### src/rtl/pma_arb_gen_if.sv
// Bus bundle for pma_arb_gen: requestor inputs, sweep/ERA controls and the granted address outputs.
// The master side drives requests; the slave side is the address generator.
interface pma_arb_gen_if #(
    parameter int unsigned PA_W  = 22,
    parameter int unsigned OFF_W = 9,
    parameter int unsigned NREQ  = 4
);
    localparam int unsigned PG_W = PA_W - OFF_W;

    logic [NREQ-1:0]      req;
    logic [NREQ*PA_W-1:0] req_adr;
    logic [NREQ*2-1:0]    req_kind;
    logic                 cyc_done;
    logic                 ubr_ld;
    logic                 ebr_ld;
    logic [PG_W-1:0]      base_d;
    logic                 sweep_start;
    logic                 sweep_all;
    logic [PG_W-1:0]      sweep_page;
    logic                 err_in;
    logic                 era_unlock;

    logic [NREQ:0]        grant;
    logic                 pa_valid;
    logic [PA_W-1:0]      pa;
    logic                 pa_par;
    logic                 busy;
    logic                 sweep_busy;
    logic                 sweep_done;
    logic [PA_W-1:0]      era;
    logic                 era_held;

    modport master (
        output req, req_adr, req_kind, cyc_done, ubr_ld, ebr_ld, base_d,
               sweep_start, sweep_all, sweep_page, err_in, era_unlock,
        input  grant, pa_valid, pa, pa_par, busy, sweep_busy, sweep_done, era, era_held
    );

    modport slave (
        input  req, req_adr, req_kind, cyc_done, ubr_ld, ebr_ld, base_d,
               sweep_start, sweep_all, sweep_page, err_in, era_unlock,
        output grant, pa_valid, pa, pa_par, busy, sweep_busy, sweep_done, era, era_held
    );
endinterface

### src/rtl/pma_arb_gen.sv
// Physical-address generator: fixed-priority arbitration over NREQ requestors plus a cache-sweep
// engine, base-register relocation, parity and a freezable error-address register.
module pma_arb_gen #(
    parameter int unsigned PA_W    = 22,
    parameter int unsigned OFF_W   = 9,
    parameter int unsigned LINE_W  = 7,
    parameter int unsigned NREQ    = 4,
    parameter bit          PAR_ODD = 1'b1
) (
    input logic           clock,
    input logic           reset_n,
    pma_arb_gen_if.slave  bus
);
    localparam int unsigned PG_W = PA_W - OFF_W;

    typedef enum logic [0:0] {StIdle, StCyc} state_e;

    state_e            state_q;
    logic [NREQ:0]     grant_q;
    logic              pa_valid_q;
    logic [PA_W-1:0]   pa_q;
    logic              pa_par_q;
    logic              sweep_busy_q;
    logic              sweep_last_q;
    logic              sweep_done_q;
    logic              sweep_all_q;
    logic [PG_W-1:0]   spage_q;
    logic [LINE_W-1:0] sline_q;
    logic [PA_W-1:0]   era_q;
    logic              era_held_q;
    logic [PG_W-1:0]   ubr_q;
    logic [PG_W-1:0]   ebr_q;

    logic              arb;
    logic              err_cyc;
    logic              sweep_end;
    logic [NREQ:0]     win;
    logic [PA_W-1:0]   win_pa;
    logic [OFF_W-1:0]  sw_off;

    function automatic logic [PA_W-1:0] reloc(input logic [PA_W-1:0] adr,
                                              input logic [1:0]      kind,
                                              input logic [PG_W-1:0] ubr,
                                              input logic [PG_W-1:0] ebr);
        logic [PA_W-1:0] res;
        unique case (kind)
            2'd0:    res = adr;
            2'd1:    res = {ubr, adr[OFF_W-1:0]};
            2'd2:    res = {ebr, adr[OFF_W-1:0]};
            default: res = adr[PA_W-1] ? {ubr, adr[OFF_W-1:0]} : {ebr, adr[OFF_W-1:0]};
        endcase
        return res;
    endfunction

    assign arb       = (state_q == StIdle) || bus.cyc_done;
    assign err_cyc   = (state_q == StCyc) && bus.err_in;
    assign sweep_end = (state_q == StCyc) && bus.cyc_done && grant_q[NREQ] && sweep_last_q;
    assign sw_off    = OFF_W'(sline_q) << (OFF_W - LINE_W);

    // Sweep is the default winner; the descending scan lets lower indices override it.
    always_comb begin
        win    = '0;
        win_pa = '0;
        if (sweep_busy_q && !sweep_last_q) begin
            win[NREQ] = 1'b1;
            win_pa    = {spage_q, sw_off};
        end
        for (int i = NREQ - 1; i >= 0; i--) begin
            if (bus.req[i]) begin
                win    = '0;
                win[i] = 1'b1;
                win_pa = reloc(bus.req_adr[i*PA_W +: PA_W], bus.req_kind[2*i +: 2], ubr_q, ebr_q);
            end
        end
    end

    always_ff @(posedge clock or negedge reset_n) begin
        if (!reset_n) begin
            state_q      <= StIdle;
            grant_q      <= '0;
            pa_valid_q   <= 1'b0;
            pa_q         <= '0;
            pa_par_q     <= PAR_ODD;
            sweep_busy_q <= 1'b0;
            sweep_last_q <= 1'b0;
            sweep_done_q <= 1'b0;
            sweep_all_q  <= 1'b0;
            spage_q      <= '0;
            sline_q      <= '0;
            era_q        <= '0;
            era_held_q   <= 1'b0;
            ubr_q        <= '0;
            ebr_q        <= '0;
        end else begin
            pa_valid_q   <= 1'b0;
            sweep_done_q <= 1'b0;

            if (arb) begin
                if (|win) begin
                    state_q    <= StCyc;
                    grant_q    <= win;
                    pa_q       <= win_pa;
                    pa_par_q   <= (^win_pa) ^ PAR_ODD;
                    pa_valid_q <= 1'b1;
                    // An error on the closing cycle must keep that cycle's address.
                    if (!era_held_q && !err_cyc) begin
                        era_q <= win_pa;
                    end
                end else begin
                    state_q <= StIdle;
                    grant_q <= '0;
                end
            end

            if (arb && win[NREQ]) begin
                if (sline_q != '0) begin
                    sline_q <= sline_q - LINE_W'(1);
                end else if (sweep_all_q && spage_q != '0) begin
                    spage_q <= spage_q - PG_W'(1);
                    sline_q <= '1;
                end else begin
                    sweep_last_q <= 1'b1;
                end
            end else if (bus.sweep_start && !sweep_busy_q) begin
                spage_q      <= bus.sweep_page;
                sline_q      <= '1;
                sweep_all_q  <= bus.sweep_all;
                sweep_busy_q <= 1'b1;
                sweep_last_q <= 1'b0;
            end

            if (sweep_end) begin
                sweep_busy_q <= 1'b0;
                sweep_last_q <= 1'b0;
                sweep_done_q <= 1'b1;
            end

            if (err_cyc) begin
                era_held_q <= 1'b1;
            end else if (bus.era_unlock) begin
                era_held_q <= 1'b0;
            end

            if (bus.ubr_ld) begin
                ubr_q <= bus.base_d;
            end
            if (bus.ebr_ld) begin
                ebr_q <= bus.base_d;
            end
        end
    end

    assign bus.grant      = grant_q;
    assign bus.pa_valid   = pa_valid_q;
    assign bus.pa         = pa_q;
    assign bus.pa_par     = pa_par_q;
    assign bus.busy       = (state_q == StCyc);
    assign bus.sweep_busy = sweep_busy_q;
    assign bus.sweep_done = sweep_done_q;
    assign bus.era        = era_q;
    assign bus.era_held   = era_held_q;
endmodule

### src/flat_wrapper.sv
// flat-port wrapper written by rule: the top's interface ports become plain ports
module pma_arb_gen_flat 
#(
    parameter int unsigned PA_W    = 22,
    parameter int unsigned OFF_W   = 9,
    parameter int unsigned LINE_W  = 7,
    parameter int unsigned NREQ    = 4,
    parameter bit          PAR_ODD = 1'b1
)
  (clock, reset_n, bus_req, bus_req_adr, bus_req_kind, bus_cyc_done, bus_ubr_ld, bus_ebr_ld, bus_base_d, bus_sweep_start, bus_sweep_all, bus_sweep_page, bus_err_in, bus_era_unlock, bus_grant, bus_pa_valid, bus_pa, bus_pa_par, bus_busy, bus_sweep_busy, bus_sweep_done, bus_era, bus_era_held);
  pma_arb_gen_if #(.PA_W(PA_W), .OFF_W(OFF_W), .NREQ(NREQ)) bus_i ();
  input logic clock;
  input logic reset_n;
  input wire logic [$bits(bus_i.req)-1:0] bus_req;
  input wire logic [$bits(bus_i.req_adr)-1:0] bus_req_adr;
  input wire logic [$bits(bus_i.req_kind)-1:0] bus_req_kind;
  input wire logic [$bits(bus_i.cyc_done)-1:0] bus_cyc_done;
  input wire logic [$bits(bus_i.ubr_ld)-1:0] bus_ubr_ld;
  input wire logic [$bits(bus_i.ebr_ld)-1:0] bus_ebr_ld;
  input wire logic [$bits(bus_i.base_d)-1:0] bus_base_d;
  input wire logic [$bits(bus_i.sweep_start)-1:0] bus_sweep_start;
  input wire logic [$bits(bus_i.sweep_all)-1:0] bus_sweep_all;
  input wire logic [$bits(bus_i.sweep_page)-1:0] bus_sweep_page;
  input wire logic [$bits(bus_i.err_in)-1:0] bus_err_in;
  input wire logic [$bits(bus_i.era_unlock)-1:0] bus_era_unlock;
  output wire logic [$bits(bus_i.grant)-1:0] bus_grant;
  output wire logic [$bits(bus_i.pa_valid)-1:0] bus_pa_valid;
  output wire logic [$bits(bus_i.pa)-1:0] bus_pa;
  output wire logic [$bits(bus_i.pa_par)-1:0] bus_pa_par;
  output wire logic [$bits(bus_i.busy)-1:0] bus_busy;
  output wire logic [$bits(bus_i.sweep_busy)-1:0] bus_sweep_busy;
  output wire logic [$bits(bus_i.sweep_done)-1:0] bus_sweep_done;
  output wire logic [$bits(bus_i.era)-1:0] bus_era;
  output wire logic [$bits(bus_i.era_held)-1:0] bus_era_held;
  assign bus_i.req = bus_req;
  assign bus_i.req_adr = bus_req_adr;
  assign bus_i.req_kind = bus_req_kind;
  assign bus_i.cyc_done = bus_cyc_done;
  assign bus_i.ubr_ld = bus_ubr_ld;
  assign bus_i.ebr_ld = bus_ebr_ld;
  assign bus_i.base_d = bus_base_d;
  assign bus_i.sweep_start = bus_sweep_start;
  assign bus_i.sweep_all = bus_sweep_all;
  assign bus_i.sweep_page = bus_sweep_page;
  assign bus_i.err_in = bus_err_in;
  assign bus_i.era_unlock = bus_era_unlock;
  assign bus_grant = bus_i.grant;
  assign bus_pa_valid = bus_i.pa_valid;
  assign bus_pa = bus_i.pa;
  assign bus_pa_par = bus_i.pa_par;
  assign bus_busy = bus_i.busy;
  assign bus_sweep_busy = bus_i.sweep_busy;
  assign bus_sweep_done = bus_i.sweep_done;
  assign bus_era = bus_i.era;
  assign bus_era_held = bus_i.era_held;
  pma_arb_gen #(.PA_W(PA_W), .OFF_W(OFF_W), .LINE_W(LINE_W), .NREQ(NREQ), .PAR_ODD(PAR_ODD)) u_core (.clock(clock), .reset_n(reset_n), .bus(bus_i));
endmodule
### config.mk
export PLATFORM = asap7
export DESIGN_NAME = pma_arb_gen_flat
export DESIGN_NICKNAME = d
export VERILOG_FILES = /design/src/rtl/pma_arb_gen_if.sv /design/src/rtl/pma_arb_gen.sv /design/src/flat_wrapper.sv
export SDC_FILE = /design/constraint.sdc
export NUM_CORES = 1
export LEC_CHECK = 0
export BUFFER_PORTS_ARGS = -buffer_cell BUFx3_ASAP7_75t_R
export CAP_MARGIN = 25
export CORE_MARGIN = 0.75
export CORE_UTILIZATION = 33
export CORNER = WC
export DETAILED_ROUTE_END_ITERATION = 10
export SETUP_SLACK_MARGIN = 30.0
export SKIP_CTS_REPAIR_TIMING = 1
export SLEW_MARGIN = 10
export SYNTH_ARGS = -nofsm -noshare
export SYNTH_HDL_FRONTEND = slang
export SYNTH_SLANG_ARGS = --single-unit
### constraint.sdc
# times in ps, capacitances in fF
create_clock -name clock -period 890 [get_ports clock]
set_input_delay 178 -clock clock [delete_from_list [all_inputs] [get_ports clock]]
set_output_delay 178 -clock clock [all_outputs]
set_load 2 [all_outputs]
### asap7_excerpts/config.mk
# Excerpt of asap7/config.mk
# A value set with ?= is a default, which the design's own settings replace.
export DONT_USE_CELLS          = *x1p*_ASAP7* *xp*_ASAP7*
export DONT_USE_CELLS          += SDF* ICG*
export MIN_ROUTING_LAYER       ?= M2
export MIN_CLK_ROUTING_LAYER   ?= M4
export MAX_ROUTING_LAYER       ?= M7
### asap7_excerpts/tech.lef
# Excerpt of asap7/lef/asap7_tech_1x_201209.lef
LAYER M2
  TYPE ROUTING ;
  DIRECTION HORIZONTAL ;
  WIDTH 0.018 ;
  PITCH 0.045 0.036 ;
END M2
LAYER M3
  TYPE ROUTING ;
  DIRECTION VERTICAL ;
  PITCH 0.036 ;
  WIDTH 0.018 ;
END M3
LAYER M4
  TYPE ROUTING ;
  DIRECTION HORIZONTAL ;
  PITCH 0.048 ;
  WIDTH 0.024 ;
END M4
LAYER M5
  TYPE ROUTING ;
  DIRECTION VERTICAL ;
  PITCH 0.048 ;
  WIDTH 0.024 ;
END M5
LAYER M6
  TYPE ROUTING ;
  DIRECTION HORIZONTAL ;
  PITCH 0.064 ;
  WIDTH 0.032 ;
END M6
LAYER M7
  TYPE ROUTING ;
  DIRECTION VERTICAL ;
  PITCH 0.064 ;
  WIDTH 0.032 ;
  TYPE ROUTING ;
  DIRECTION VERTICAL ;
END M7
# Excerpt of asap7/lef/asap7sc7p5t_28_R_1x_220121a.lef
SITE asap7sc7p5t
  CLASS CORE ;
  SIZE 0.054 BY 0.270 ;
END asap7sc7p5t
### asap7_excerpts/setRC.tcl
# Excerpt of asap7/setRC.tcl
# kohm/um and fF/um, for estimates until the routed wires are extracted.
set_layer_rc -layer M2 -resistance 4.62311E-02 -capacitance 1.84542E-01
set_layer_rc -layer M3 -resistance 3.63251E-02 -capacitance 1.53955E-01
set_layer_rc -layer M4 -resistance 2.03083E-02 -capacitance 1.89434E-01
set_layer_rc -layer M5 -resistance 1.93005E-02 -capacitance 1.71593E-01
set_layer_rc -layer M6 -resistance 1.18619E-02 -capacitance 1.76146E-01
set_layer_rc -layer M7 -resistance 1.25311E-02 -capacitance 1.47030E-01
set_wire_rc -signal -resistance 3.23151E-02 -capacitance 1.73323E-01
set_wire_rc -clock -resistance 5.13971E-02 -capacitance 1.44549E-01
### asap7_excerpts/cells.lib
/* Excerpt of the cell library that the flow read, with its values unchanged. It holds, for a
   selection of cell families, the type with the most instances after synthesis of run 1. It also
   covers part of the worst setup path after synthesis of run 1. Some of that path's arcs have their
   delay table, with only the index points near the path's slews and loads. Further tables are
   examples, with their first few index points only. All files have the units and conditions of the
   first. Everything else is left out. */
/* asap7/lib/NLDM/asap7sc7p5t_AO_RVT_SS_nldm_211120.lib.gz */
library (asap7sc7p5t_AO_RVT_SS_nldm_211120) {
  delay_model : table_lookup;
  capacitive_load_unit (1,ff);
  leakage_power_unit : "1pW";
  time_unit : "1ps";
  voltage_unit : "1V";
  nom_temperature : 100;
  nom_voltage : 0.63;
  operating_conditions (PVT_0P63V_100C) {
    process : 1;
    temperature : 100;
    voltage : 0.63;
  }
  lu_table_template (delay_template_7x7_x1) {
    variable_1 : input_net_transition;
    variable_2 : total_output_net_capacitance;
  }
  cell (AO31x2_ASAP7_75t_R) {
    area : 0.23328;
    pin (Y) {
      direction : output;
      function : "(A1 * A2 * A3) + (B)";
      max_capacitance : 92.16;
      timing () {
        related_pin : "A3";
        timing_sense : positive_unate;
        timing_type : combinational;
        cell_rise (delay_template_7x7_x1) {
          index_1 ("20, 40");
          index_2 ("1.44, 2.88");
          values ( \
            "33.9898, 39.7549", \
            "37.6394, 43.4458" \
          );
        }
      }
    }
    pin (A1) {
      direction : input;
      capacitance : 1.02485;
    }
    pin (A2) {
      direction : input;
      capacitance : 0.952211;
    }
    pin (A3) {
      direction : input;
      capacitance : 0.942882;
    }
    pin (B) {
      direction : input;
      capacitance : 0.85922;
    }
  }
}
/* asap7/lib/NLDM/asap7sc7p5t_INVBUF_RVT_SS_nldm_220122.lib.gz */
library (asap7sc7p5t_INVBUF_RVT_SS_nldm_211120) {
  lu_table_template (delay_template_7x7_x1) {
    variable_1 : input_net_transition;
    variable_2 : total_output_net_capacitance;
  }
  cell (BUFx6f_ASAP7_75t_R) {
    area : 0.1458;
    pin (Y) {
      direction : output;
      function : "A";
      max_capacitance : 184.32;
      timing () {
        related_pin : "A";
        timing_sense : positive_unate;
        timing_type : combinational;
        cell_fall (delay_template_7x7_x1) {
          index_1 ("5, 10, 20, 40");
          index_2 ("2.88, 5.76, 11.52");
          values ( \
            "23.4347, 26.8166, 32.4494", \
            "25.3251, 28.6431, 34.2268", \
            "28.8082, 32.1925, 37.8381", \
            "35.6888, 39.0962, 44.7122" \
          );
        }
      }
    }
    pin (A) {
      direction : input;
      capacitance : 1.11924;
    }
  }
  cell (INVx1_ASAP7_75t_R) {
    area : 0.04374;
    leakage_power () {
      value : 707.158;
    }
    pin (Y) {
      direction : output;
      function : "!A";
      max_capacitance : 46.08;
    }
    pin (A) {
      direction : input;
      capacitance : 0.578766;
    }
  }
}
/* asap7/lib/NLDM/asap7sc7p5t_OA_RVT_SS_nldm_211120.lib.gz */
library (asap7sc7p5t_OA_RVT_SS_nldm_211120) {
  lu_table_template (delay_template_7x7_x1) {
    variable_1 : input_net_transition;
    variable_2 : total_output_net_capacitance;
  }
  power_lut_template (power_template_7x7_x1) {
    variable_1 : input_transition_time;
    variable_2 : total_output_net_capacitance;
  }
  cell (OA21x2_ASAP7_75t_R) {
    area : 0.10206;
    leakage_power () {
      value : 2495.68;
    }
    pin (Y) {
      direction : output;
      function : "(A1 * B) + (A2 * B)";
      max_capacitance : 92.16;
      timing () {
        related_pin : "A1";
        timing_sense : positive_unate;
        timing_type : combinational;
        cell_fall (delay_template_7x7_x1) {
          index_1 ("10, 20, 40");
          index_2 ("1.44, 2.88");
          values ( \
            "37.5927, 42.8843", \
            "39.8877, 45.1951", \
            "44.634, 49.9064" \
          );
        }
      }
      internal_power () {
        related_pin : "B";
        when : "(!A1 * A2)";
        rise_power (power_template_7x7_x1) {
          index_1 ("5, 10");
          index_2 ("1.44, 2.88, 5.76");
          values ( \
            "0.137654, 0.143701, 0.149335", \
            "0.135728, 0.141562, 0.147293" \
          );
        }
      }
    }
    pin (A1) {
      direction : input;
      capacitance : 0.513005;
    }
    pin (A2) {
      direction : input;
      capacitance : 0.542924;
    }
    pin (B) {
      direction : input;
      capacitance : 0.531608;
    }
  }
}
/* asap7/lib/NLDM/asap7sc7p5t_SEQ_RVT_SS_nldm_220123.lib */
library (asap7sc7p5t_SEQ_RVT_SS_nldm_220123) {
  power_lut_template (passive_power_template_7x1) {
    variable_1 : input_transition_time;
  }
  cell (DFFASRHQNx1_ASAP7_75t_R) {
    area : 0.37908;
    leakage_power () {
      value : 4004.39;
    }
    pin (QN) {
      direction : output;
      function : "IQN";
      max_capacitance : 46.08;
    }
    pin (CLK) {
      direction : input;
      capacitance : 0.433982;
      internal_power () {
        when : "(!D * !RESETN * !SETN * !QN)";
        rise_power (passive_power_template_7x1) {
          index_1 ("5, 10");
          values ( \
            "0.212268, 0.210696" \
          );
        }
      }
    }
    pin (D) {
      direction : input;
      capacitance : 0.527811;
    }
    pin (RESETN) {
      direction : input;
      capacitance : 0.704025;
    }
    pin (SETN) {
      direction : input;
      capacitance : 1.02641;
    }
    ff (IQN,IQNN) {
      clear : "!SETN";
      clocked_on : "CLK";
      next_state : "!D";
      preset : "!RESETN";
    }
  }
}
/* asap7/lib/NLDM/asap7sc7p5t_SIMPLE_RVT_SS_nldm_211120.lib.gz */
library (asap7sc7p5t_SIMPLE_RVT_SS_nldm_211120) {
  lu_table_template (delay_template_7x7_x1) {
    variable_1 : input_net_transition;
    variable_2 : total_output_net_capacitance;
  }
  cell (AND5x2_ASAP7_75t_R) {
    area : 0.2916;
    pin (Y) {
      direction : output;
      function : "(A * B * C * D * E)";
      max_capacitance : 368.64;
      timing () {
        related_pin : "E";
        timing_sense : positive_unate;
        timing_type : combinational;
        cell_fall (delay_template_7x7_x1) {
          index_1 ("5, 10, 20, 40");
          index_2 ("5.76, 11.52");
          values ( \
            "54.0356, 69.3379", \
            "55.6332, 70.9445", \
            "59.0168, 74.3137", \
            "66.7315, 81.8753" \
          );
        }
      }
    }
    pin (A) {
      direction : input;
      capacitance : 0.930814;
    }
    pin (B) {
      direction : input;
      capacitance : 0.885103;
    }
    pin (C) {
      direction : input;
      capacitance : 0.912315;
    }
    pin (D) {
      direction : input;
      capacitance : 0.881985;
    }
    pin (E) {
      direction : input;
      capacitance : 0.86807;
    }
  }
  cell (NAND3x1_ASAP7_75t_R) {
    area : 0.16038;
    pin (Y) {
      direction : output;
      function : "(!A) + (!B) + (!C)";
      max_capacitance : 46.08;
      timing () {
        related_pin : "A";
        timing_sense : negative_unate;
        timing_type : combinational;
        cell_rise (delay_template_7x7_x1) {
          index_1 ("20, 40, 80");
          index_2 ("0.72, 1.44");
          values ( \
            "19.3449, 24.2808", \
            "25.4703, 31.375", \
            "33.9441, 41.9611" \
          );
        }
      }
    }
    pin (A) {
      direction : input;
      capacitance : 1.2053;
    }
    pin (B) {
      direction : input;
      capacitance : 1.17111;
    }
    pin (C) {
      direction : input;
      capacitance : 1.11928;
    }
  }
  cell (OR2x6_ASAP7_75t_R) {
    area : 0.17496;
    pin (Y) {
      direction : output;
      function : "(A) + (B)";
      max_capacitance : 184.32;
      timing () {
        related_pin : "A";
        timing_sense : positive_unate;
        timing_type : combinational;
        cell_fall (delay_template_7x7_x1) {
          index_1 ("10, 20");
          index_2 ("2.88, 5.76, 11.52");
          values ( \
            "39.8411, 44.1474, 51.0431", \
            "42.5319, 46.8819, 53.8194" \
          );
        }
      }
    }
    pin (A) {
      direction : input;
      capacitance : 0.949366;
    }
    pin (B) {
      direction : input;
      capacitance : 0.935059;
    }
  }
  cell (OR3x1_ASAP7_75t_R) {
    area : 0.08748;
    pin (Y) {
      direction : output;
      function : "(A) + (B) + (C)";
      max_capacitance : 46.08;
      timing () {
        related_pin : "A";
        timing_sense : positive_unate;
        timing_type : combinational;
        cell_fall (delay_template_7x7_x1) {
          index_1 ("20, 40");
          index_2 ("0.72, 1.44");
          values ( \
            "43.2267, 48.7517", \
            "48.7704, 54.2611" \
          );
        }
      }
    }
    pin (A) {
      direction : input;
      capacitance : 0.549179;
    }
    pin (B) {
      direction : input;
      capacitance : 0.510903;
    }
    pin (C) {
      direction : input;
      capacitance : 0.511424;
    }
  }
}
Yosys cells after proc, flatten, opt, wreduce, memory -nomap -nowiden --
Index checks and enable logic that the tools add are counted.
Storage, ports and cells: output and inout bits 55, word-level logic and storage cells 107, bits in registers 103, bits of input ports 135
Operators by class: bitwise gates (word level) 3, add/sub/neg operators 2, muxes and demuxes 40, equal/unequal tests 14, reductions and logical operators 33
Operator list (count):
- 22-bit one-hot mux with 3 select lines | 4
- 22-bit two-way mux | 9
- 13-bit two-way mux | 4
- 7-bit two-way mux | 4
- 5-bit two-way mux | 5
- 22-bit XOR reduction | 1
- 1-bit two-way mux | 14
- 13-bit nonzero test | 1
- 13-bit by 1-bit subtractor with 13-bit output, second input constant | 1
- 1-bit logical AND | 9
- 3-bit AND reduction | 3
- 2-bit by 1-bit equality test with 1-bit output, second input constant | 4
- 2-bit equality test, second input constant | 4
- 2-bit logical NOT | 4
- 2-bit AND reduction | 4
- 7-bit nonzero test | 1
- 7-bit by 1-bit subtractor with 7-bit output, second input constant | 1
- 3-bit by 2-bit inequality test with 1-bit output, second input constant | 2
- 2-bit nonzero test | 3
- 5-bit OR reduction | 1
- 1-bit logical NOT | 4
- 2-bit inequality test, second input constant | 2
- 3-bit inequality test, second input constant | 1
- 1-bit inverter | 3
- 3 further kinds | 3

Longest topological paths before layout --
Gate-level depths: netlist of run 1.
depth after elaboration 10, depth in mapped cells 12, depth with buffers taken out 10

Worst setup path after synthesis of run 1 --
Ideal clock, no wire load.
path kind input to register, start point input bus_req[1], end point register u_core.pa_par_q, in the netlist u_core.bus.pa_par, stages on the path 12, data arrival time 715.6 ps, path slack 140.0 ps, path buffers 2, library setup time 34.4 ps, cell sequence BUFx6f > OR2x6 > OR5x1 > BUFx6f > OR2x2 > AND5x2 > OR3x1 > OA211x2 > OA21x2 > OR3x1 > NAND3x1 > AO31x2
On the way: longest elaborated chain between the ends 4, elaborated cells between the ends (all ways) 8, classes of those cells 4 x mux; 1 x bitwise; 3 x reduce/logical
Ends and longest elaborated chain:
- start, declared | RTL line flat_wrapper.sv:14 | input wire logic [$bits(bus_i.req)-1:0] bus_req;
- 22-bit two-way mux or 5-bit two-way mux (tied branches) (2 in a row) | RTL line pma_arb_gen.sv:69 | if (bus.req[i]) begin
- 22-bit XOR reduction or 5-bit OR reduction (tied branches) | RTL line pma_arb_gen.sv:103, pma_arb_gen.sv:99
- 1-bit inverter (no source line) or 2-bit AND reduction (tied branches)
- end signal, assigned | RTL line pma_arb_gen.sv:103 | pa_par_q <= (^win_pa) ^ PAR_ODD;
- end, declared | RTL line pma_arb_gen.sv:22 | logic pa_par_q;
Several ways; a longest one is shown, not always the timed one. A chain may end at the register's enable or synchronous reset.

Worst setup path in the final report of run 1 --
start point input bus_req[2], end point register u_core.pa_par_q, in the netlist u_core.bus.pa_par
On the way: longest elaborated chain between the ends 5, elaborated cells between the ends (all ways) 10, classes of those cells 6 x mux; 1 x bitwise; 3 x reduce/logical
Ends and longest elaborated chain (RTL line):
- 22-bit two-way mux or 5-bit two-way mux (tied branches) (3 in a row) | pma_arb_gen.sv:69
- 22-bit XOR reduction or 5-bit OR reduction (tied branches) | pma_arb_gen.sv:103, pma_arb_gen.sv:99
- 1-bit inverter (no source line) or 2-bit AND reduction (tied branches)
Several ways; a longest one is shown, not always the timed one.

Cells and area after synthesis of run 1, for the excerpt's cell types --
Instances and area:
- INVx1 | count 107, area of all instances 4.680 µm²
- DFFASRHQNx1 | count 103, area of all instances 39.045 µm²
- OA21x2 | count 69, area of all instances 7.042 µm²
- OR3x1 | count 33, area of all instances 2.887 µm²
- NAND3x1 | count 2, area of all instances 0.321 µm²
- BUFx6f | count 2, area of all instances 0.292 µm²
- AND5x2 | count 1, area of all instances 0.292 µm²
- AO31x2 | count 1, area of all instances 0.233 µm²
- OR2x6 | count 1, area of all instances 0.175 µm²
- types not in the excerpt (30) | count 451, area of all instances 47.910 µm²
- total | count 770, area of all instances 102.876 µm²

Worst setup path after synthesis of run 1, arc by arc --
Ideal clock, no wire load.
Start of the path: path kind input to register, arrival at the input port 178.0 ps
Arcs:
- BUFx6f | timing arc A to Y, edge in and out fall to fall, input transition 0.0 ps, load 5.22 fF, arc delay 24.3 ps
- OR2x6 | timing arc A to Y, edge in and out fall to fall, input transition 16.1 ps, load 3.07 fF, arc delay 41.8 ps
- OR5x1 | timing arc E to Y, edge in and out fall to fall, input transition 18.4 ps, load 1.62 fF, arc delay 81.9 ps
- BUFx6f | timing arc A to Y, edge in and out fall to fall, input transition 36.3 ps, load 6.81 fF, arc delay 38.8 ps
- OR2x2 | timing arc B to Y, edge in and out fall to fall, input transition 19.2 ps, load 0.83 fF, arc delay 36.3 ps
- AND5x2 | timing arc E to Y, edge in and out fall to fall, input transition 15.6 ps, load 3.56 fF, arc delay 51.7 ps
- OR3x1 | timing arc A to Y, edge in and out fall to fall, input transition 27.3 ps, load 1.21 fF, arc delay 49.0 ps
- OA211x2 | timing arc C to Y, edge in and out fall to fall, input transition 23.9 ps, load 1.74 fF, arc delay 63.0 ps
- OA21x2 | timing arc A1 to Y, edge in and out fall to fall, input transition 26.1 ps, load 1.53 fF, arc delay 41.7 ps
- OR3x1 | timing arc B to Y, edge in and out fall to fall, input transition 19.0 ps, load 1.71 fF, arc delay 52.6 ps
- NAND3x1 | timing arc A to Y, edge in and out fall to rise, input transition 28.7 ps, load 0.94 fF, arc delay 23.7 ps
- AO31x2 | timing arc A3 to Y, edge in and out rise to rise, input transition 33.2 ps, load 0.53 fF, arc delay 32.7 ps
End of the path: data arrival time 715.6 ps, data required time 855.6 ps, path slack 140.0 ps

==> impl_metrics.json, run 1 <==
{
  "r2r_start": "u_core.sweep_last_q",
  "synth_area_per_cell_um2": 0.134,
  "cts_max_path_buffers": 2,
  "pre_cts_ws_ps": 61.1,
  "ys.warnings.count": 1,
  "drive_gt1_share_pct": 35.4,
  "cap_violations": 0,
  "path_clk_slew_ps": 47,
  "nFillCells": 1674,
  "tightest_slew_ps": 217,
  "rsz0062_at_grt": "no",
  "grt_use_m3_pct": 19.7,
  "cp-start-kind": "input pin",
  "p_leak_nw": 1210,
  "yosysSeqAreaShare_pct": 38.0,
  "rrSetupSlack_ps": 193,
  "synthFlopType": "DFFASRHQNx1",
  "cts_tree": "done",
  "wl_per_cell_um": 2.63,
  "p_seq_share_pct": 40.3,
  "route.detailed.drc": 0,
  "synth_top_area_share_pct": 38.0,
  "setup_viol": 0,
  "synth_most_common_cell": "INVx1",
  "grt_pass1_vias": 7961,
  "gp_congestion": 0.595,
  "grt_overflow_total": 0,
  "fin_ws_ps": 155,
  "initial_core_util_pct": 33.3,
  "root_buffer": "BUFx4",
  "numPortBuffers": 189,
  "p_int_mw": 0.193,
  "syn_area_um2": 103,
  "ys_ff_latch": 103,
  "drv_slew": 0,
  "fin_skew_ps": 7.83,
  "wirelength_um": 3070,
  "synth.area.top_cells": "DFFASRHQNx1, OA21x2, AO21x1",
  "nNetsFinal": 1166,
  "clk_latency_ps": 100,
  "ant_nets": 0,
  "grt-busiest-layer": "M2",
  "rr_worst_depth": 11,
  "hold_ws_ps": 80.1,
  "grt_pass1_wl_um": 4450,
  "hold_viol": 0,
  "cts_inserted_buffers": 9,
  "p_sw_share_pct": 35.5,
  "maxSlewHeadroom_pct": 32.0,
  "die_area_um2": 367,
  "cellPowerDensity_nw_per_um2": 2380,
  "dieWidth_um": 19.2,
  "clock_sinks": 103,
  "p_sw_mw": 0.107,
  "drt_first_pass_iters": 5,
  "grt_max_degree": 61,
  "post_synth_num_cell_types": 39,
  "dpl.hpwl_um": 2450,
  "row_count": 65,
  "area_growth_pct": 22.5,
  "synth_cells": 770,
  "m4_usage_pct": 2.83,
  "pwr-share-clk_pct": 18.6,
  "holdPathStages": 2,
  "worstSetupPathType": "input pin to register",
  "hp-class": "input pin to register",
  "outcome": "complete, no violations",
  "crit_arrival_ps": 805,
  "m2_usage_pct": 22.5,
  "via_per_inst": 7.58,
  "fmax_ghz": 1.36,
  "netlist_top_cells_count": "INVx1, DFFASRHQNx1, OA21x2",
  "diodes": 0,
  "ioPinCount": 190,
  "core_um2": 309,
  "num_vias": 8825,
  "fin_setup_tns_ps": 0,
  "r2r_end": "u_core.bus.pa_par",
  "holdPathEnd": "u_core.bus.era_held",
  "grt_usage_pct": 9.93,
  "comb_power_share_pct": 41.1,
  "fin_crit_sh_pct": 82.6,
  "htreeDepth": 3,
  "path_max_fanout": 18,
  "async_reset_ff_share_pct": 100,
  "min_from": "bus_era_unlock",
  "die_h_um": 19.2,
  "min_period_ps": 735,
  "ir_drop_mv": 0.571,
  "required_ps": 960,
  "drt_iter0_drc": 257,
  "yosys.area.top_type": "DFFASRHQNx1",
  "endpoint_kind": "register"
}
==> registers in the layout, summed over array words and instances, names as in the netlist <==
name,count
u_core.bus.grant,5
u_core.bus.busy,1
u_core.bus.pa_par,1
u_core.bus.pa_valid,1
u_core.ebr_q,13
u_core.sweep_last_q,1
u_core.ubr_q,13
u_core.sline_q,7
u_core.bus.era,22
u_core.sweep_all_q,1
u_core.bus.sweep_done,1
u_core.spage_q,13
u_core.bus.era_held,1
u_core.bus.sweep_busy,1
u_core.bus.pa,22
==> cell usage in the layout, fill, tap and decap left out, drive strengths merged <==
cell       instances
NOR3               9
INV              112
AO21              65
OA211             15
OR3               33
AOI211             6
AO31               1
NAND3              2
DFFASRHQN        103
TIEHI            103
BUF              207
NOR2              46
AOI21              7
OA222              1
AOI221             4
NAND2             46
AO222              9
OR5                1
OR4                8
XOR2               1
OAI21             23
AND5               8
AND3              30
OR2               19
OA33               1
XNOR2             16
OA22               1
OA21              69
AOI22             14
OAI22              9
AND2              19
AO22               3
AO221             28
AO32              16
==> critical path: stages <==
cell and delay, ps:
BUFx3 47, NOR3x1 89, NAND2x1 102, OA222x2 82, XNOR2x2 61, XNOR2x2 44
XNOR2x2 57, OA21x2 31, OR3x1 53, NAND3x1 25, AO31x2 33
==> cells by family (layout without fill, tap and decap cells) <==
family	Yosys count	count (layout)	share of synthesized area [%]
AOI/OAI and AO/OA	272	272	30.9
xor gates and xnor gates	17	17	2.65
buffers and inverters	156	319	8.23
DFF	103	103	38.0
other	1	103	0.0425
and+or+nand+nor	221	221	20.2
==> how the worst max path moves through the flow <==
stage                           from                 to
final                     bus_req[2]  u_core.bus.pa_par
after global routing      bus_req[2]  u_core.bus.pa_par
after CTS                 bus_req[2]  u_core.bus.pa_par
after detailed placement  bus_req[2]  u_core.bus.pa_par
after global placement    bus_req[2]  u_core.bus.pa_par
after floorplan           bus_req[1]  u_core.bus.pa_par
==> final cells by class <==
class | instances | area (µm²) | share of cell area [%]
Multi-Input combinational cell | 510 | 55.3 | 43.9
Sequential cell | 103 | 39.0 | 31.0
Tap cell | 130 | 3.79 | 3.01
Clock buffer | 10 | 1.09 | 0.867
Tie cell | 103 | 4.51 | 3.57
Inverter | 107 | 4.69 | 3.72
Timing Repair Buffer | 197 | 17.2 | 13.7
Clock inverter | 5 | 0.408 | 0.324
==> stage by stage <==
stage	total power, mW	std cells	utilization (%)	area [µm²]
finish	0.300	1165	40.8	126
global route	0.310	1165	40.8	126
CTS	0.301	1165	40.8	126
detailed placement	0.247	1150	40.3	125
global placement	0.247	1150	40.3	125
floorplan	0.207	872	-	107
==> power groups by stage <==
stage	Clock, mW	Sequential, mW	Combinational (mW)
final	0.0557	0.121	0.123
after global routing	0.0589	0.122	0.130
after CTS	0.0563	0.121	0.124
after detailed placement	0	0.124	0.123
after global placement	0	0.124	0.123
after floorplan	0	0.121	0.0854
==> metal layers <==
metal | routed length, µm | vias up
M1 | - | 3141
M2 | 1150 | 4821
M3 | 1450 | 692
M4 | 295 | 171
M5 | 165 | 0
M6 | 0 | 0
M7 | 0 | -
(Power assumes the default switching activity.)
==> run 2: changes to the inputs <==
- clock period: 890 -> 749 ps (I/O delays scaled with it)
==> impl_metrics.json, run 2 (synthesis results as in run 1) <==
{
  "outcome": "complete, no violations",
  "clock_sinks": 103,
  "grt_pass1_vias": 7944,
  "cts_inserted_buffers": 9,
  "pwr-share-clk_pct": 19.1,
  "hp-class": "input pin to register",
  "p_sw_share_pct": 35.2,
  "postLayoutCellArea_um2": 128,
  "hold_ws_ps": 48.4,
  "m4WireLength_um": 307,
  "gp_congestion": 0.598,
  "initial_core_util_pct": 33.3,
  "root_buffer": "BUFx4",
  "cellPowerDensity_nw_per_um2": 2830,
  "required_ps": 820,
  "ir_drop_mv": 0.778,
  "via_per_inst": 7.50,
  "wl_m3_um": 1460,
  "fmax_ghz": 1.47,
  "cap_violations": 0,
  "drive_gt1_share_pct": 36.8,
  "layout_commonest_cell": "BUFx3",
  "dpl_cell_area_um2": 126,
  "fin_setup_tns_ps": 0,
  "maxSlewHeadroom_pct": 33.5,
  "grt_pass1_wl_um": 4540,
  "path_clk_slew_ps": 49,
  "dieWidth_um": 19.2,
  "core_um2": 309,
  "comb_power_share_pct": 41.1,
  "wirelength_um": 3080,
  "pre_cts_ws_ps": 0.605,
  "diodes": 0,
  "hold_viol": 0,
  "drt_iter0_drc": 302,
  "nFillCells": 1691,
  "route.detailed.drc": 0,
  "die_h_um": 19.2,
  "grt_overflow_total": 0,
  "cts_tree": "done",
  "min_period_ps": 679,
  "tightest_slew_ps": 213,
  "crit_arrival_ps": 749,
  "cts_max_path_buffers": 2,
  "fin_skew_ps": 9.90,
  "area_growth_pct": 24.3,
  "num_vias": 8906,
  "p_seq_share_pct": 39.9,
  "drv_slew": 0,
  "dpl.hpwl_um": 2480,
  "p_sw_mw": 0.127,
  "rsz0062_at_grt": "no",
  "grt_usage_pct": 10.1,
  "nNetsFinal": 1187,
  "die_area_um2": 367,
  "ioPinCount": 190,
  "fin_crit_sh_pct": 90.6,
  "endpoint_kind": "register",
  "p_leak_nw": 1240,
  "clk_latency_ps": 102,
  "htreeDepth": 3,
  "drt_first_pass_iters": 4,
  "fin_ws_ps": 70.4,
  "setup_viol": 0,
  "path_max_fanout": 8,
  "layout_common_cells": "BUFx3, INVx1, DFFASRHQNx1, TIEHIx1, OA21x2",
  "row_count": 65,
  "numPortBuffers": 189,
  "drt-m2-wl_um": 1160,
  "worstSetupPathType": "register to register",
  "fin_util_pct": 41.4,
  "grt_max_degree": 54,
  "wl_per_cell_um": 2.59,
  "ant_nets": 0,
  "p_int_mw": 0.233,
  "cp-start-kind": "register"
}
==> run 2: routing by layer <==
| layer | vias to the layer above | GRT usage (%) | part of all wire, % |
|---|---|---|---|
| M2 | 4859 | 23.7 | 38 |
| M3 | 714 | 19.8 | 47 |
| M5 | 0 | 3.36 | 5.1 |
| M6 | 0 | 0 | 0 |
| M1 | 3184 | - | - |
| M7 | - | 0 | 0 |
| M4 | 149 | 2.55 | 10 |
==> run 2: stage by stage <==
stage               power (mW)  cells
floorplan                0.246    872
global placement         0.295   1171
global route             0.375   1187
finish                   0.361   1187
detailed placement       0.296   1171
CTS                      0.363   1187
==> run 2: worst max-delay path: stages (launching register included) <==
cell and delay (ps):
DFFASRHQNx1 135, INVx1 42, OR5x1 60, BUFx2 56, OR2x2 36, AND5x1 71, NOR3x1 34, OA211x2 60
OA21x2 43, OR3x1 54, NAND3x1 25, AO31x2 33
==> run 2: power by group through the flow <==
stage	clock network (mW)	registers, mW	logic, mW
2_1_floorplan	0	0.144	0.101
3_3_place_gp	0	0.147	0.148
3_5_place_dp	0	0.147	0.149
4_1_cts	0.0700	0.144	0.149
5_1_grt	0.0736	0.145	0.156
6_report	0.0689	0.144	0.148
==> run 2: worst paths after layout <==
path                                     start                  end  slack [ps]  cells past startpoint
setup / recovery           u_core.sweep_last_q    u_core.bus.pa_par          70                     11
hold / removal                  bus_era_unlock  u_core.bus.era_held          48                      2
setup reg to reg           u_core.sweep_last_q    u_core.bus.pa_par          70                     11
hold reg to reg              u_core.sline_q[4]    u_core.sline_q[4]          95                      1
max in group asynchronous              reset_n     u_core.ebr_q[12]         481                      2
min in group asynchronous              reset_n    u_core.bus.era[5]          74                      1
==> run 2: final cells by class <==
type                    instances  area [µm²]  share of cell area (%)
clock buffers                  12        1.27                   0.992
tie cells                     103        4.51                    3.52
inverters                     107        4.71                    3.68
repair buffers                218        18.9                    14.8
clock inverters                 4       0.350                   0.274
multi-input cells             510        55.3                    43.2
well taps                     130        3.79                    2.96
flip-flops and latches        103        39.0                    30.5
==> run 3: changes to the inputs <==
- CAP_MARGIN: 25 -> 20
- clock period: 749 -> 681 ps (I/O delays scaled with it)
==> impl_metrics.json, run 3 (synthesis results as in run 1) <==
{
  "drt_iter0_drc": 238,
  "fin_crit_sh_pct": 91.3,
  "path_max_fanout": 7,
  "grt_usage_pct": 10.1,
  "hp-class": "input pin to register",
  "layout_common_cells": "BUFx3, INVx1, DFFASRHQNx1, TIEHIx1",
  "initial_core_util_pct": 33.3,
  "p_seq_share_pct": 38.2,
  "maxSlewHeadroom_pct": 31.4,
  "core_um2": 309,
  "grt_pass1_vias": 8065,
  "dpl.hpwl_um": 2530,
  "clk_latency_ps": 103,
  "nNetsFinal": 1248,
  "grt_pass1_wl_um": 4520,
  "endpoint_kind": "register",
  "path_clk_slew_ps": 51,
  "rsz0062_at_grt": "no",
  "hold_viol": 0,
  "grt_max_degree": 54,
  "pwr-share-clk_pct": 19.5,
  "path_cells": "OR5x1 -> BUFx2 -> OAI22x1 -> OA21x2 -> OA211x2 -> BUFx3 -> NOR3x1 -> OR3x1 -> NAND3x1 -> AO31x2",
  "p_leak_nw": 1330,
  "ioPinCount": 190,
  "drt_first_pass_iters": 4,
  "hold_ws_ps": 37.5,
  "cts_max_path_buffers": 2,
  "route.detailed.drc": 0,
  "clock_sinks": 103,
  "p_sw_mw": 0.149,
  "cp_slowest_stage_delay_ps": 128,
  "drive_gt1_share_pct": 40.4,
  "area_growth_pct": 29.3,
  "fin_setup_tns_ps": 0,
  "grt_overflow_total": 0,
  "row_count": 65,
  "die_area_um2": 367,
  "setup_viol": 0,
  "cts_inserted_buffers": 9,
  "ant_nets": 0,
  "numPortBuffers": 189,
  "via_per_inst": 7.24,
  "ir_drop_mv": 0.806,
  "drv_slew": 0,
  "cellPowerDensity_nw_per_um2": 3080,
  "min_period_ps": 622,
  "crit_arrival_ps": 698,
  "slowest_stage": "DFFASRHQNx1",
  "die_h_um": 19.2,
  "htreeDepth": 3,
  "num_vias": 9037,
  "comb_power_share_pct": 42.3,
  "cap_violations": 0,
  "gp_congestion": 0.615,
  "required_ps": 757,
  "worstSetupPathType": "register to register",
  "tightest_slew_ps": 219,
  "layout_commonest_cell": "BUFx3",
  "outcome": "complete, no violations",
  "wirelength_um": 3090,
  "dieWidth_um": 19.2,
  "p_int_mw": 0.260,
  "cts_tree": "done",
  "p_sw_share_pct": 36.3,
  "wl_per_cell_um": 2.47,
  "cp-start-kind": "register",
  "fin_skew_ps": 9.88,
  "nFillCells": 1651,
  "root_buffer": "BUFx4",
  "diodes": 0,
  "fmax_ghz": 1.61
}
run 3: cell type report:
class	instances	area (µm²)	area share [%]
multi-input cells	510	55.3	41.6
inverters	107	4.74	3.56
flip-flops and latches	103	39.0	29.3
well taps	130	3.79	2.85
clock inverters	7	1.01	0.756
tie cells	103	4.51	3.39
repair buffers	279	23.7	17.8
clock buffers	9	0.919	0.690
run 3: routing by layer:
layer,track usage (%),up-vias,routed length [µm]
M1,-,3306,-
M2,23.6,4935,1180
M3,20.2,649,1480
M4,2.31,147,291
M5,3.10,0,143
M6,0,0,0
M7,0,-,0
run 3: power groups by stage:
stage	Combinational, mW	Sequential (mW)	Clock [mW]
final	0.173	0.157	0.0801
after floorplan	0.112	0.159	0
after detailed placement	0.174	0.160	0
after CTS	0.174	0.157	0.0812
after global placement	0.173	0.160	0
after global routing	0.182	0.158	0.0853
run 3: critical path: cells and delay by family, from the launching register on:
family                 cells  cell delay [ps]
buffers and inverters      2               85
AO/OA/AOI/OAI              4              167
flip-flops                 1              128
AND/OR/NAND/NOR            4              214
run 3: final timing paths:
path | depth (start not counted) | slack [ps] | to | startpoint
max | 10 | 59 | u_core.bus.pa_par | u_core.bus.sweep_busy
min | 2 | 38 | u_core.bus.era_held | bus_era_unlock
max reg2reg | 10 | 59 | u_core.bus.pa_par | u_core.bus.sweep_busy
min reg2reg | 1 | 94 | u_core.sline_q[4] | u_core.sline_q[4]
max in group asynchronous | 2 | 437 | u_core.bus.pa[13] | reset_n
min in group asynchronous | 1 | 60 | u_core.bus.pa[5] | reset_n
run 3: through the flow:
| step | utilization (%) | total power, mW | area [µm²] | instances | setup WS (ps) |
|---|---|---|---|---|---|
| 2_1_floorplan | - | 0.270 | 108 | 872 | -14.2 |
| 3_3_place_gp | 42.4 | 0.334 | 131 | 1232 | -19.3 |
| 3_5_place_dp | 42.4 | 0.334 | 131 | 1232 | -22.1 |
| 4_1_cts | 43.1 | 0.412 | 133 | 1248 | 41.0 |
| 5_1_grt | 43.1 | 0.425 | 133 | 1248 | 41.8 |
| 6_report | 43.1 | 0.410 | 133 | 1248 | 59.0 |
